===== config.mk =====
export PLATFORM = ihp-sg13g2
export DESIGN_NAME = inst_fetch_unit_flat
export DESIGN_NICKNAME = d
export VERILOG_FILES = /design/src/rtl/fetch_pkg.sv /design/src/rtl/inst_fetch_unit_if.sv /design/src/rtl/fetch_queue.sv /design/src/rtl/inst_fetch_unit.sv /design/src/flat_wrapper.sv
export SDC_FILE = /design/constraint.sdc
export NUM_CORES = 1
export LEC_CHECK = 0
export BUFFER_PORTS_ARGS = -buffer_cell sg13g2_buf_2
export CORE_ASPECT_RATIO = 0.75
export CORE_UTILIZATION = 40
export CTS_BUF_LIST = sg13g2_buf_16
export DETAILED_ROUTE_END_ITERATION = 12
export PLACE_DENSITY = 0.67
export SYNTH_ARGS = -nofsm -noshare
export SYNTH_HDL_FRONTEND = slang
export SYNTH_HIERARCHICAL = 1
export SYNTH_SLANG_ARGS = --single-unit

===== constraint.sdc =====
create_clock -name clk -period 2.05 [get_ports clk]
set_input_delay 0.5125 -clock clk [delete_from_list [all_inputs] [get_ports clk]]
set_output_delay 0.5125 -clock clk [all_outputs]
set_load 0.1 [all_outputs]

===== src/rtl/fetch_pkg.sv =====
// Shared types for the instruction fetch slice.
//   imem_status_t : response status codes from the instruction memory
//   fetch_entry_t : one buffered {pc, inst} pair handed to decode
//   fetch_state_t : fetch control states
//   INST_BYTES    : PC increment per fetched instruction
package fetch_pkg;

  typedef enum logic [1:0] {
    IMEM_IDLE  = 2'b00,
    IMEM_BUSY  = 2'b01,
    IMEM_VALID = 2'b10
  } imem_status_t;

  typedef struct packed {
    logic [31:0] pc;
    logic [31:0] inst;
  } fetch_entry_t;

  typedef enum logic [1:0] {
    S_IDLE,
    S_FETCH,
    S_FULL
  } fetch_state_t;

  localparam int unsigned INST_BYTES = 4;

endpackage


===== src/rtl/inst_fetch_unit_if.sv =====
// Instruction-memory request/response bus.
//   imem_addr          : request address (initiator -> memory)
//   imem_stall         : abort / hold memory idle (initiator -> memory)
//   imem_r_data        : read data, meaningful when status is VALID
//   imem_r_data_status : 00 IDLE, 01 BUSY, 10 VALID, 11 reserved
// master = fetch unit, slave = memory.
interface inst_fetch_unit_if;
  logic [31:0] imem_addr;
  logic        imem_stall;
  logic [31:0] imem_r_data;
  logic [1:0]  imem_r_data_status;

  modport master (
    output imem_addr,
    output imem_stall,
    input  imem_r_data,
    input  imem_r_data_status
  );

  modport slave (
    input  imem_addr,
    input  imem_stall,
    output imem_r_data,
    output imem_r_data_status
  );
endinterface


===== src/rtl/fetch_queue.sv =====
// Power-of-two depth FIFO of fetch_entry_t.
//   push/push_data : enqueue (ignored when full)
//   pop            : dequeue head (ignored when empty)
//   flush          : empty the queue; overrides push and pop
//   head           : registered head entry
//   count/full/empty : occupancy
module fetch_queue
  import fetch_pkg::*;
#(
  parameter int unsigned DEPTH = 2
) (
  input  logic                     clk,
  input  logic                     rst,
  input  logic                     push,
  input  fetch_entry_t             push_data,
  input  logic                     pop,
  input  logic                     flush,
  output fetch_entry_t             head,
  output logic [$clog2(DEPTH):0]   count,
  output logic                     full,
  output logic                     empty
);

  localparam int unsigned AW = $clog2(DEPTH);
  localparam int unsigned CW = AW + 1;

  fetch_entry_t   mem [DEPTH];
  logic [AW-1:0]  rd_ptr;
  logic [AW-1:0]  wr_ptr;
  logic           push_fire;
  logic           pop_fire;

  assign full      = (count == CW'(DEPTH));
  assign empty     = (count == '0);
  assign push_fire = push && !full;
  assign pop_fire  = pop && !empty;
  assign head      = mem[rd_ptr];

  always_ff @(posedge clk) begin
    if (!rst) begin
      rd_ptr <= '0;
      wr_ptr <= '0;
      count  <= '0;
      for (int unsigned i = 0; i < DEPTH; i++) mem[i] <= '0;
    end else if (flush) begin
      rd_ptr <= '0;
      wr_ptr <= '0;
      count  <= '0;
    end else begin
      if (push_fire) begin
        mem[wr_ptr] <= push_data;
        wr_ptr      <= wr_ptr + AW'(1);
      end
      if (pop_fire) rd_ptr <= rd_ptr + AW'(1);
      if (push_fire && !pop_fire)      count <= count + CW'(1);
      else if (pop_fire && !push_fire) count <= count - CW'(1);
    end
  end

endmodule


===== src/rtl/inst_fetch_unit.sv =====
// Instruction fetch unit: initiator of instruction-memory requests.
//   clk, rst        : clock, synchronous active-low reset
//   fetch_en        : fetching permitted
//   redirect_valid  : restart fetch at redirect_pc (word aligned), flush queue
//   imem            : memory bus (master side)
//   inst_valid/inst/inst_pc/inst_ready : queue head handshake to decode
module inst_fetch_unit
  import fetch_pkg::*;
#(
  parameter logic [31:0] RESET_PC    = 32'hBFC0_0000,
  parameter int unsigned QUEUE_DEPTH = 2
) (
  input  logic                      clk,
  input  logic                      rst,
  input  logic                      fetch_en,
  input  logic                      redirect_valid,
  input  logic [31:0]               redirect_pc,
  inst_fetch_unit_if.master         imem,
  output logic                      inst_valid,
  output logic [31:0]               inst,
  output logic [31:0]               inst_pc,
  input  logic                      inst_ready
);

  localparam int unsigned CW = $clog2(QUEUE_DEPTH) + 1;

  fetch_state_t   state, state_n;
  logic [31:0]    pc, pc_n;
  logic           push;
  logic           pop;
  logic           q_full;
  logic           q_empty;
  logic [CW-1:0]  q_count;
  fetch_entry_t   q_head;
  fetch_entry_t   push_entry;

  assign push_entry = '{pc: pc, inst: imem.imem_r_data};
  assign pop        = inst_valid && inst_ready;

  fetch_queue #(.DEPTH(QUEUE_DEPTH)) u_queue (
    .clk       (clk),
    .rst       (rst),
    .push      (push),
    .push_data (push_entry),
    .pop       (pop),
    .flush     (redirect_valid),
    .head      (q_head),
    .count     (q_count),
    .full      (q_full),
    .empty     (q_empty)
  );

  assign inst_valid      = !q_empty;
  assign inst            = q_head.inst;
  assign inst_pc         = q_head.pc;
  assign imem.imem_addr  = pc;
  assign imem.imem_stall = !rst || redirect_valid || (state != S_FETCH);

  always_ff @(posedge clk) begin
    if (!rst) begin
      state <= S_IDLE;
      pc    <= RESET_PC;
    end else begin
      state <= state_n;
      pc    <= pc_n;
    end
  end

  always_comb begin
    state_n = state;
    pc_n    = pc;
    push    = 1'b0;
    if (redirect_valid) begin
      pc_n    = redirect_pc & ~32'h3;
      state_n = fetch_en ? S_FETCH : S_IDLE;
    end else begin
      unique case (state)
        S_IDLE: begin
          if (fetch_en && !q_full) state_n = S_FETCH;
        end
        S_FETCH: begin
          // Once a request is outstanding it runs to completion; fetch_en
          // only matters after the response has been pushed.
          if (imem.imem_r_data_status == IMEM_VALID) begin
            push = 1'b1;
            pc_n = pc + 32'(INST_BYTES);
            if (!pop && q_count == CW'(QUEUE_DEPTH - 1)) state_n = S_FULL;
            else if (!fetch_en)                          state_n = S_IDLE;
          end
        end
        S_FULL: begin
          if (!q_full) state_n = fetch_en ? S_FETCH : S_IDLE;
        end
        default: state_n = S_IDLE;
      endcase
    end
  end

endmodule


===== src/flat_wrapper.sv =====
// flat-port wrapper written by rule: the top's interface ports become plain ports
module inst_fetch_unit_flat import fetch_pkg::*;
#(
  parameter logic [31:0] RESET_PC    = 32'hBFC0_0000,
  parameter int unsigned QUEUE_DEPTH = 2
)
  (clk, rst, fetch_en, redirect_valid, redirect_pc, inst_valid, inst, inst_pc, inst_ready, imem_imem_addr, imem_imem_stall, imem_imem_r_data, imem_imem_r_data_status);
  inst_fetch_unit_if imem_i ();
  input  logic clk;
  input  logic rst;
  input  logic fetch_en;
  input  logic redirect_valid;
  input  logic [31:0] redirect_pc;
  output logic inst_valid;
  output logic [31:0] inst;
  output logic [31:0] inst_pc;
  input  logic inst_ready;
  output wire logic [$bits(imem_i.imem_addr)-1:0] imem_imem_addr;
  output wire logic [$bits(imem_i.imem_stall)-1:0] imem_imem_stall;
  input wire logic [$bits(imem_i.imem_r_data)-1:0] imem_imem_r_data;
  input wire logic [$bits(imem_i.imem_r_data_status)-1:0] imem_imem_r_data_status;
  assign imem_imem_addr = imem_i.imem_addr;
  assign imem_imem_stall = imem_i.imem_stall;
  assign imem_i.imem_r_data = imem_imem_r_data;
  assign imem_i.imem_r_data_status = imem_imem_r_data_status;
  inst_fetch_unit #(.RESET_PC(RESET_PC), .QUEUE_DEPTH(QUEUE_DEPTH)) u_core (.clk(clk), .rst(rst), .fetch_en(fetch_en), .redirect_valid(redirect_valid), .redirect_pc(redirect_pc), .imem(imem_i), .inst_valid(inst_valid), .inst(inst), .inst_pc(inst_pc), .inst_ready(inst_ready));
endmodule

After elaboration in Yosys (flattened, before gate mapping)
Memory sizes are Yosys's and may differ from the RTL's. A register that Yosys moved wholly into a read port is not among the register bits.
Cells that the tools add are included.

storage, ports and cells
  register bits after elaboration = 38
  RAM bits = 128
  output and inout bits = 98
  logic and storage cells = 74
  memories kept = 1

operators by class
  $add $sub $neg = 5
  equal/unequal tests = 10
  multiplexer cells = 26
  bitwise operators = 1
  reduce and logical (&&, ||, !) cells = 25

memories
  name                words  bits a word  rd ports  clocked after memory_dff  write ports  line               RTL
  u_core.u_queue.mem  2      64           1         1                         2            fetch_queue.sv:27  fetch_entry_t mem [DEPTH];

operator list
  cell                                                    count
  two-way mux 32 bit                                      3
  two-way mux 64 bit                                      1
  OR reduction 64 bit                                     1
  adder 32 x 3 -> 32 bit (second input constant)          1
  two-way mux 2 bit                                       8
  two-way mux 1 bit                                       13
  logical AND 1 bit                                       7
  equality test 2 bit (second input constant)             3
  zero test 1 bit                                         6
  inequality test 3 x 2 -> 1 bit (second input constant)  2
  case mux 2 bit (3 select lines)                         1
  nonzero test 2 bit                                      3
  equality test 2 x 1 -> 1 bit (second input constant)    2
  zero test 2 bit                                         2
  inequality test 4 x 3 -> 1 bit (second input constant)  1
  AND reduction 2 bit                                     2
  AND reduction 4 bit                                     1
  inequality test 3 bit (second input constant)           1
  adder 1 bit (second input constant)                     2
  adder 2 x 1 -> 2 bit (second input constant)            1
  logical OR 1 bit                                        2
  inequality test 2 x 1 -> 1 bit (second input constant)  1
  OR reduction 2 bit                                      1
  subtractor 2 x 1 -> 2 bit (second input constant)       1
  inverter 1 bit                                          1

Depth between registers and ports, before layout
Gate-level depths: netlist (run 1).

  depth after elaboration = 11
  depth in mapped cells = 8
  mapped depth without buffers = 7

By module
Netlist (run 1), hierarchy kept.

modules (own cells, without submodules)
  module           times used  cells an instance  area each (um^2)
  fetch_queue      1           519                12249.0
  inst_fetch_unit  1           267                3873.5

Worst setup path before layout (run 1)
OpenSTA, ideal clock, no wires.

  path type = in2out
  start point = input port redirect_valid
  end point = output port imem_imem_stall
  data arrival time = 1363 ps
  data required time = 1537 ps
  slack = 175 ps
  stages = 4
  cells stage by stage = buf_1 -> buf_1 -> nor2_1 -> nand2_1

on the way
  word-level cells in the longest chain between the ends = 2

ends and longest elaborated chain
  item                            line                   RTL
  start, declared                 flat_wrapper.sv:12     input logic redirect_valid;
  logical OR 1 bit (2 in series)  inst_fetch_unit.sv:57  assign imem.imem_stall = !rst || redirect_valid || (state != S_FETCH);
  end, declared                   flat_wrapper.sv:19     output wire logic [$bits(imem_i.imem_stall)-1:0] imem_imem_stall;

No other way between the ends.

==> Flow_metrics.wiki, run 1 <==
{| class="wikitable"
! Metric !! Value
|-
| Status || finished, violations left
|-
| Violations in the final reports || fanout limit
|-
| Number of nets at the end of the flow || 1278
|-
| Power consumption || 0.00962 W
|-
| Total routed wirelength || 32100 um
|-
| Number of distinct standard cells referenced by the synthesized netlist || 36
|-
| Required arrival time at the worst endpoint || 1.54 ns
|-
| CTS tree || done
|-
| Count of standard-cell rows || 45
|-
| Endpoint arrival time on the critical path || 1.34 ns
|-
| Aggregate negative setup slack || 0 ns
|-
| Horiz. Die Dim || 267 um
|-
| Clock network power share || 0.491
|-
| Core Footprint || 0.0394 mm2
|-
| Later-pin clock latency in the skew report || 0.28 ns
|-
| Most frequent cells in the layout || sg13g2_mux2_1, sg13g2_buf_2, sg13g2_dfrbpq_1, sg13g2_tiehi, sg13g2_and2_1
|-
| Fill cell count || 2148
|-
| Yosys reg bits || 165
|-
| Die H || 209 um
|-
| Leak Pwr || 1300 nW
|-
| GRT Residual Overflow || 0
|-
| Post-detailed-placement half-perimeter wirelength || 25000 um
|-
| Post-synth top flop || sg13g2_dfrbpq_1
|-
| Final worst-path cycle share || 0.901
|-
| Global Route Usage Sum || 0.0753
|-
| Port buffer count || 164
|-
| TritonRoute pass-1 iters || 4
|-
| Number of warnings reported in the yosys synthesis log || 5
|-
| Net switching share of the total power || 0.169
|-
| Clock buffer depth || 3
|-
| Number of setup violations in the final report || 0
|-
| Via density per instance || 5.33
|-
| Leading cell type in the layout, fill and taps excluded || sg13g2_mux2_1
|-
| Number of primary I/O pins || 169
|-
| Worst-Margin Slew || 0.386 ns
|-
| Switching power || 0.00162 W
|-
| Final routed wire length divided by cell count || 26.5 um
|-
| Clock input transition at the sequential cells of the worst setup and hold paths || 0.02 ns
|-
| Crit Path Max Fanout || 8
|-
| Sinks on Clock Net || 165
|-
| Sequential power share || 0.463
|-
| Setup repair after global routing missed its margin || no
|-
| Tmin final || 1.85 ns
|-
| Detailed-routing wirelength on Metal2 || 15900 um
|-
| Area enclosed by the die boundary || 0.0557 mm2
|-
| Register-to-register path setup slack || 0.49 ns
|-
| Per-instance average area after synthesis || 20.5 um2
|-
| Fraction of layout cells with a size suffix above 1 || 0.197
|-
| Max rail drop VDD || 6.07 mV
|-
| Final Hold Violating Endpoints || 0
|-
| Via count of the first global-routing pass || 7080
|-
| Cell area after synthesis || 0.0161 mm2
|-
| Metal4 layer wire length in the routed design || 512 um
|-
| Number of antenna violations at the first check in global routing || 0
|-
| Startpoint types || flip-flop
|-
| Combinational Power Share || 0.046
|-
| Total via count in the routed design || 6450
|-
| Gate Count Post-Synth || 786
|-
| Remaining antenna violation count || 0
|-
| Routed wl Metal3 || 15700 um
|-
| Internal power || 0.00799 W
|-
| Achievable clock frequency || 541 MHz
|-
| MaxCap Viol Count || 0
|-
| Post-CTS setup buffer count || 0
|-
| Wire length of the first global-routing pass || 49200 um
|-
| Largest net degree at the start of global routing || 17
|-
| Count of hold-fix buffers inserted at cts || 0
|-
| Category of the most critical setup path || flip-flop to output port
|-
| Post-CTS Resized || 0
|-
| Power density of the placed cells || 458 mW/mm2
|-
| Tapcells inserted || 0
|-
| Worst max-slew margin expressed relative to the limit || 0.846
|-
| Worst Setup End Kind || output port
|-
| Weighted congestion at the end of routability-driven global placement || 0.539
|-
| Clock skew after layout || 0.00374 ns
|-
| Worst Hold Class || flip-flop to flip-flop
|-
| Root buffer selected by CTS || sg13g2_buf_16
|-
| Number of pins exceeding their max-slew limit in the final report || 0
|-
| Initial cell density of the core || 0.410
|-
| Proportion of synthesized chip area in sequential cells || 0.501
|-
| Number of levels in the clock H-tree || 5
|-
| Clock buffers created by TritonCTS || 49
|-
| Relative area change from synthesis to final layout || 30.2%
|-
| DRC violation count after routing || 0
|-
| Diodes inserted || 0
|-
| Violation count after the first detailed-routing iteration || 270
|-
| Tightest hold margin || 0.341 ns
|-
| Pins over their fanout limit || 1
|}
-- worst paths after layout --
path | startpoint | depth (start not counted) | to
setup / recovery | flip-flop | 5 | inst[24]
hold / removal | u_core/state[1] | 2 | u_core/state[1]
setup reg to reg | u_core/imem.imem_addr[2] | 6 | u_core/imem.imem_addr[12]
hold reg to reg | u_core/state[1] | 2 | u_core/state[1]
-- layer usage --
| metal | part of all wire | up-vias | track usage |
|---|---|---|---|
| Metal5 | 0 | - | 0 |
| Metal4 | 0.016 | 0 | 0 |
| Metal3 | 0.49 | 82 | 0.137 |
| Metal2 | 0.50 | 2832 | 0.166 |
| Metal1 | - | 3536 | - |
-- stage by stage --
| stage | area [um2] | util | worst slack (ns) | instances |
|---|---|---|---|---|
| after detailed placement | 18700 | 0.476 | 0.184 | 1156 |
| after global routing | 21000 | 0.533 | 0.0696 | 1210 |
| final | 21000 | 0.533 | 0.202 | 1210 |
| after CTS | 21000 | 0.533 | 0.146 | 1210 |
| after global placement | 18700 | 0.476 | 0.243 | 1156 |
| after floorplan | 17300 | - | 0.175 | 954 |
-- power groups by stage --
stage | clock, W | combinational (W) | sequential [W]
2_1_floorplan | 0 | 0.000186 | 0.00458
3_3_place_gp | 0 | 0.000436 | 0.00448
3_5_place_dp | 0 | 0.000438 | 0.00448
4_1_cts | 0.00478 | 0.000440 | 0.00445
5_1_grt | 0.00491 | 0.000479 | 0.00446
6_report | 0.00472 | 0.000442 | 0.00445
-- cell usage after synthesis, types with 8 or more instances --
master,instances,area (um2)
sg13g2_and2_1,141,1280
sg13g2_nand4_1,22,240
sg13g2_nand2_1,19,138
sg13g2_nand2b_1,8,72.6
sg13g2_nor3_1,11,99.8
sg13g2_buf_16,12,544
sg13g2_buf_1,30,218
sg13g2_nand3_1,19,172
sg13g2_nor2b_1,10,90.7
sg13g2_a21oi_1,23,209
sg13g2_dfrbpq_1,165,8080
sg13g2_nor2_1,18,131
sg13g2_o21ai_1,21,191
sg13g2_mux2_1,198,3590
sg13g2_xor2_1,13,189
sg13g2_inv_1,17,92.5
-- kinds of logic after synthesis --
| group | count (synthesis) | share of synthesized area |
|---|---|---|
| AND/OR/NAND/NOR | 275 | 0.160 |
| multiplexers | 198 | 0.223 |
| flip-flops | 165 | 0.501 |
| buffers and inverters | 71 | 0.0646 |
| AO/OA/AOI/OAI | 59 | 0.0364 |
| XOR/XNOR | 15 | 0.0135 |
| other | 3 | 0.00135 |
-- critical path: stages, from the launching register on --
cell             delay [ns]
sg13g2_dfrbpq_1        0.28
sg13g2_buf_8           0.15
sg13g2_buf_2           0.15
sg13g2_buf_1           0.12
sg13g2_mux2_1          0.17
sg13g2_buf_2           0.19
-- sequential cells by signal, indices dropped and copies added, names as in the netlist, named ones only --
name	flops
u_core/u_queue/count	2
u_core/u_queue/wr_ptr	1
u_core/imem.imem_addr	30
u_core/u_queue/rd_ptr	1
u_core/state	2
u_core/u_queue/mem	128
-- final cells by class --
cell class,count,area (um2),share of cell area
clock buffers,49,2220,0.106
clock inverters,5,27.2,0.00130
inverters,17,92.5,0.00441
multi-input cells,547,6980,0.332
flip-flops and latches,165,8080,0.385
tie cells,171,1240,0.0591
repair buffers,256,2350,0.112
Note: power is estimated with default switching activity, not from simulation.
==> run 2: changes to the inputs <==
CTS_BUF_LIST = sg13g2_buf_4   (was sg13g2_buf_16)
==> run 2 against run 1 <==
The run still ends with fanout limit unresolved. First-iteration DRC count down 18%. Combinational power about the same. Via count up 0.19%. Clock-buffer cell count unchanged. Final area down 7.2%. Critical endpoint unchanged. Routed wire length down 0.70%. Hold slack worse by 0.038 ns. Utilization down 3.8 points. Highest routed layer unchanged. Total power down 32%. Sequential share of layout area up 3.0 points.
==> Flow_metrics.wiki, run 2 (synthesis results as in run 1) <==
{| class="wikitable"
! Metric !! Value
|-
| DRC violation count after routing || 0 (unchanged)
|-
| Worst slack, placed || 0.184 ns (unchanged)
|-
| Worst max-slew margin expressed relative to the limit || 0.850 (+0.00389)
|-
| Util after Layout || 0.495 (-0.0384)
|-
| Area enclosed by the die boundary || 0.0557 mm2 (unchanged)
|-
| Achievable clock frequency || 529 MHz (-2.3%)
|-
| Crit Path Max Fanout || 8 (unchanged)
|-
| Reg-to-reg startpoint || u_core/imem.imem_addr[3]
|-
| Aggregate negative setup slack || 0 ns (unchanged)
|-
| Startpoint types || flip-flop
|-
| Wire length of the first global-routing pass || 48900 um (-0.72%)
|-
| Fraction of layout cells with a size suffix above 1 || 0.198 (+0.000826)
|-
| Number of levels in the clock H-tree || 5 (unchanged)
|-
| Status || finished, violations left
|-
| Largest reg by FF count || u_core/u_queue/mem
|-
| Violations in the final reports || fanout limit
|-
| Clock skew after layout || 0.0142 ns (+0.0105 ns)
|-
| Power consumption || 0.00656 W (-32%)
|-
| Global Route Usage Sum || 0.0747 (-0.000610)
|-
| Count of standard-cell rows || 45 (unchanged)
|-
| Category of the most critical setup path || flip-flop to output port
|-
| TritonRoute pass-1 iters || 4 (unchanged)
|-
| Post-detailed-placement half-perimeter wirelength || 25000 um (unchanged)
|-
| Relative area change from synthesis to final layout || 20.8%
|-
| Tmin final || 1.89 ns (+0.0433 ns)
|-
| Root buffer selected by CTS || sg13g2_buf_4
|-
| Final worst-path cycle share || 0.923 (+0.0211)
|-
| Number of primary I/O pins || 169 (unchanged)
|-
| Number of nets at the end of the flow || 1278 (unchanged)
|-
| Remaining antenna violation count || 0 (unchanged)
|-
| Pins over their fanout limit || 1 (unchanged)
|-
| Core Footprint || 0.0394 mm2 (unchanged)
|-
| Clock buffer depth || 3 (unchanged)
|-
| Later-pin clock latency in the skew report || 0.39 ns (+0.11 ns)
|-
| Largest net degree at the start of global routing || 17 (unchanged)
|-
| Port buffer count || 164 (unchanged)
|-
| CTS tree || done
|-
| Worst Setup End Kind || output port
|-
| Violation count after the first detailed-routing iteration || 221 (-18%)
|-
| Final Hold Violating Endpoints || 0 (unchanged)
|-
| Max rail drop VDD || 2.89 mV (-52%)
|-
| Number of setup violations in the final report || 0 (unchanged)
|-
| Final routed wire length divided by cell count || 26.4 um (-0.70%)
|-
| Diodes inserted || 0 (unchanged)
|-
| Die H || 209 um (unchanged)
|-
| Routed wl Metal3 || 15600 um (-0.68%)
|-
| Worst Min Path Start || redirect_pc[28]
|-
| Most frequent cells in the layout || sg13g2_mux2_1, sg13g2_buf_2, sg13g2_tiehi
|-
| Fill cell count || 2282 (+6.2%)
|-
| Power density of the placed cells || 337 mW/mm2 (-27%)
|-
| Number of pins exceeding their max-slew limit in the final report || 0 (unchanged)
|-
| Detailed-routing wirelength on Metal2 || 15700 um (-1.4%)
|-
| Metal4 layer wire length in the routed design || 612 um (+20%)
|-
| MaxCap Viol Count || 0 (unchanged)
|-
| Leading cell type in the layout, fill and taps excluded || sg13g2_mux2_1
|-
| Endpoint arrival time on the critical path || 1.38 ns (+0.04 ns)
|-
| Initial cell density of the core || 0.410 (unchanged)
|-
| Setup repair after global routing missed its margin || no
|-
| Total via count in the routed design || 6462 (+0.19%)
|-
| Horiz. Die Dim || 267 um (unchanged)
|-
| Post-layout worst setup margin || 0.159 ns (-0.0433 ns)
|-
| Worst Hold Class || primary input to flip-flop
|-
| Required arrival time at the worst endpoint || 1.54 ns (about the same)
|-
| Number of antenna violations at the first check in global routing || 0 (unchanged)
|-
| Count of hold-fix buffers inserted at cts || 0 (unchanged)
|-
| Tapcells inserted || 0 (unchanged)
|-
| Max reg flops || 128 (unchanged)
|-
| Via count of the first global-routing pass || 7094 (+0.20%)
|-
| Clock buffers created by TritonCTS || 49 (unchanged)
|-
| Worst-Margin Slew || 0.376 ns (-0.00975 ns)
|-
| Post-CTS setup buffer count || 0 (unchanged)
|-
| Total routed wirelength || 31900 um (-0.70%)
|-
| Clock input transition at the sequential cells of the worst setup and hold paths || 0.04 ns (+0.02 ns)
|-
| Sinks on Clock Net || 165 (unchanged)
|-
| Via density per instance || 5.34 (+0.19%)
|-
| Weighted congestion at the end of routability-driven global placement || 0.539 (unchanged)
|-
| Leak Pwr || 1340 nW (+3.1%)
|-
| GRT Residual Overflow || 0 (unchanged)
|}
==> run 2: through the flow <==
| stage | cell area [um2] | std cells | hold slack (ns) |
|---|---|---|---|
| 4_1_cts | 19500 | 1210 | 0.281 |
| 3_5_place_dp | 18700 | 1156 | 0.333 |
| 2_1_floorplan | 17300 | 954 | 0.305 |
| 6_report | 19500 | 1210 | 0.303 |
| 3_3_place_gp | 18700 | 1156 | 0.338 |
| 5_1_grt | 19500 | 1210 | 0.260 |
==> run 2: final cells by class <==
| cell class | count | area, um2 | area share |
|---|---|---|---|
| flip-flops and latches | 165 | 8080 | 0.415 |
| repair buffers | 256 | 2350 | 0.121 |
| tie cells | 171 | 1240 | 0.0637 |
| inverters | 17 | 92.5 | 0.00475 |
| clock inverters | 5 | 27.2 | 0.00140 |
| clock buffers | 49 | 711 | 0.0365 |
| multi-input cells | 547 | 6980 | 0.358 |
==> run 2: timing repair <==
action                                  4_1_cts  5_1_grt
endpoints found under the setup margin        0        2
hold endpoints to repair                      0        0
gates resized for setup                       0        1
==> run 2: metal layers <==
metal	GRT usage	share of wire
Metal2	0.165	0.49
Metal5	0	0
Metal3	0.136	0.49
Metal4	0.000846	0.019
==> run 2: critical path, cell delays in order, from the launching register on <==
cell	delay, ns
sg13g2_dfrbpq_2	0.25
sg13g2_buf_8	0.12
sg13g2_buf_2	0.15
sg13g2_buf_1	0.12
sg13g2_mux2_1	0.17
sg13g2_buf_2	0.19
==> run 2: report_power, final <==
| part | switching [W] | internal, W |
|---|---|---|
| Sequential | 0.0000447 | 0.00438 |
| Clock | 0.000807 | 0.000881 |
| Combinational | 0.000321 | 0.000120 |
==> run 2: worst paths after layout <==
kind                                                  end  slack [ns]  cells past startpoint
worst max-delay path                             inst[24]        0.16                      5
worst min-delay path            u_core/imem.imem_addr[28]        0.30                      3
worst max register to register  u_core/imem.imem_addr[14]        0.49                      6
worst min register to register            u_core/state[1]        0.35                      2
==> run 3: changes to the inputs <==
PLACE_DENSITY = 0.61   (was 0.67)
clock period = 2.1 ns   (was 2.05 ns; I/O delays follow)
==> run 3 against run 2 <==
The run still ends with fanout limit unresolved. Register-to-register slack got worse by 0.08 ns. Routed wire length decreased by 0.46%. First-iteration DRC count down 29%. Largest cell class unchanged. Clock power shrank 3%. Cell count about the same. Critical path depth stayed put. Sequential share of layout area up 0.070 points. Final area is 0.17% lower. Die area unchanged. Total power is 2.6% lower. Via count about the same. Combinational power down 3%.
==> Flow_metrics.wiki, run 3 (synthesis results as in run 1) <==
{| class="wikitable"
! Metric !! Value
|-
| Achievable clock frequency || 524 MHz
|-
| Core Footprint || 0.0394 mm2 (unchanged)
|-
| Relative area change from synthesis to final layout || 20.6%
|-
| Clock input transition at the sequential cells of the worst setup and hold paths || 0.05 ns (about the same)
|-
| Most frequent cells in the layout || sg13g2_mux2_1, sg13g2_buf_2, sg13g2_tiehi
|-
| TritonRoute pass-1 iters || 4 (unchanged)
|-
| # placed instances || 1155 (-0.087%)
|-
| DRC violation count after routing || 0 (unchanged)
|-
| Sinks on Clock Net || 165 (unchanged)
|-
| Metal4 layer wire length in the routed design || 383 um (-37%)
|-
| Number of levels in the clock H-tree || 5 (unchanged)
|-
| Clock skew after layout || 0.0144 ns (+0.000228 ns)
|-
| Initial cell density of the core || 0.410 (unchanged)
|-
| MaxCap Viol Count || 0 (unchanged)
|-
| Tmin final || 1.91 ns
|-
| Weighted congestion at the end of routability-driven global placement || 0.545 (+1.1%)
|-
| Global Route Usage Sum || 0.0751 (+0.000407)
|-
| Final routed wire length divided by cell count || 26.3 um (-0.38%)
|-
| Aggregate negative setup slack || 0 ns (unchanged)
|-
| Sequential power share || 0.676 (about the same)
|-
| Count of hold-fix buffers inserted at cts || 0 (unchanged)
|-
| Max reg flops || 128 (unchanged)
|-
| Number of setup violations in the final report || 0 (unchanged)
|-
| Via density per instance || 5.34 (about the same)
|-
| Later-pin clock latency in the skew report || 0.39 ns (about the same)
|-
| Switching power || 0.00114 W (-3.2%)
|-
| Largest net degree at the start of global routing || 17 (unchanged)
|-
| Endpoint arrival time on the critical path || 1.38 ns (about the same)
|-
| Number of nets at the end of the flow || 1277 (-0.078%)
|-
| Net switching share of the total power || 0.178 (-0.00125)
|-
| Area enclosed by the die boundary || 0.0557 mm2 (unchanged)
|-
| Detailed-routing wirelength on Metal2 || 15500 um (-1.3%)
|-
| Root buffer selected by CTS || sg13g2_buf_4
|-
| Number of primary I/O pins || 169 (unchanged)
|-
| Number of antenna violations at the first check in global routing || 0 (unchanged)
|-
| Final Hold Violating Endpoints || 0 (unchanged)
|-
| Total via count in the routed design || 6460 (-0.031%)
|-
| Status || finished, violations left
|-
| Total routed wirelength || 31800 um (-0.46%)
|-
| GRT Residual Overflow || 0 (unchanged)
|-
| Crit Path Max Fanout || 8 (unchanged)
|-
| Port buffer count || 164 (unchanged)
|-
| Setup repair after global routing missed its margin || no
|-
| Worst Setup End Kind || output port
|-
| Worst-Margin Slew || 0.369 ns (-0.00710 ns)
|-
| Number of pins exceeding their max-slew limit in the final report || 0 (unchanged)
|-
| Remaining antenna violation count || 0 (unchanged)
|-
| Pins over their fanout limit || 1 (unchanged)
|-
| Leading cell type in the layout, fill and taps excluded || sg13g2_mux2_1
|-
| Category of the most critical setup path || flip-flop to output port
|-
| Clock buffer depth || 3 (unchanged)
|-
| Violations in the final reports || fanout limit
|-
| Diodes inserted || 0 (unchanged)
|-
| Horiz. Die Dim || 267 um (unchanged)
|-
| Internal power || 0.00525 W (-2.4%)
|-
| Required arrival time at the worst endpoint || 1.57 ns (+0.03 ns)
|-
| Die H || 209 um (unchanged)
|-
| Final cell count without fillers || 1209 (-0.083%)
|-
| Leak Pwr || 1340 nW (about the same)
|-
| Wire length of the first global-routing pass || 49000 um (+0.24%)
|-
| Violation count after the first detailed-routing iteration || 158 (-29%)
|-
| Clock buffers created by TritonCTS || 49 (unchanged)
|-
| Power consumption || 0.00639 W (-2.6%)
|-
| Routed wl Metal3 || 15900 um (+1.9%)
|-
| CTS tree || done
|-
| Post-CTS setup buffer count || 0 (unchanged)
|-
| Clock network power share || 0.257 (about the same)
|-
| Worst max-slew margin expressed relative to the limit || 0.853 (+0.00283)
|-
| Fraction of layout cells with a size suffix above 1 || 0.199 (+0.00182)
|-
| Count of standard-cell rows || 45 (unchanged)
|-
| Final worst-path cycle share || 0.909
|-
| Startpoint types || flip-flop
|-
| Worst Hold Class || primary input to flip-flop
|-
| Largest reg by FF count || u_core/u_queue/mem
|-
| Max rail drop VDD || 5.18 mV (+80%)
|-
| Via count of the first global-routing pass || 7189 (+1.3%)
|-
| Power density of the placed cells || 328 mW/mm2 (-2.4%)
|-
| Post-detailed-placement half-perimeter wirelength || 24800 um (-0.73%)
|-
| Tapcells inserted || 0 (unchanged)
|-
| Combinational Power Share || 0.067 (about the same)
|}
[run 3: worst paths after layout]
check / start / to / slack (ns) / depth (start not counted)
worst max-delay path: flip-flop / inst[9] / 0.19 / 5
worst min-delay path: redirect_pc[28] / u_core/imem.imem_addr[28] / 0.32 / 3
worst max register to register: u_core/imem.imem_addr[4] / u_core/imem.imem_addr[12] / 0.41 / 6
worst min register to register: u_core/state[1] / u_core/state[1] / 0.34 / 2
[run 3: area by class of cell]
| cell class | instances | area, um2 |
|---|---|---|
| Multi-Input combinational cell | 547 | 6980 |
| Timing Repair Buffer | 255 | 2320 |
| Clock buffer | 49 | 711 |
| Inverter | 17 | 92.5 |
| Clock inverter | 5 | 27.2 |
| Tie cell | 171 | 1240 |
| Fill cell | 2295 | 19900 |
| Sequential cell | 165 | 8080 |
[run 3: what timing repair did]
item	CTS	global route
resized for setup	0	1
endpoints found under the setup margin	0	5
hold endpoints to repair	0	0
[run 3: through the flow]
stage / worst slack (ns) / utilization / hold slack, ns / cell area, um2
after global routing: 0.0587 / 0.494 / 0.266 / 19400
final: 0.192 / 0.494 / 0.317 / 19400
after detailed placement: 0.231 / 0.475 / 0.328 / 18700
after global placement: 0.247 / 0.475 / 0.325 / 18700
after floorplan: 0.200 / - / 0.305 / 17300
after CTS: 0.0442 / 0.494 / 0.293 / 19400
[run 3: worst max-delay path, cell delays in order (launching register included)]
cell and delay (ns):
sg13g2_dfrbpq_2 0.26, sg13g2_buf_8 0.13, sg13g2_buf_8 0.09, sg13g2_buf_1 0.13, sg13g2_mux2_1 0.19, sg13g2_buf_2 0.20
[run 3: power groups by stage]
stage	logic (W)	clock network [W]	registers [W]
6_report	0.000428	0.00164	0.00432
5_1_grt	0.000462	0.00183	0.00432
4_1_cts	0.000426	0.00168	0.00432
3_5_place_dp	0.000425	0	0.00437
3_3_place_gp	0.000424	0	0.00437
2_1_floorplan	0.000182	0	0.00447
[run 3: metal layers]
layer / vias up / track usage / share of wire
Metal1: 3532 / - / -
Metal2: 2872 / 0.165 / 0.49
Metal3: 56 / 0.138 / 0.50
Metal4: 0 / 0 / 0.012
Metal5: - / 0 / 0
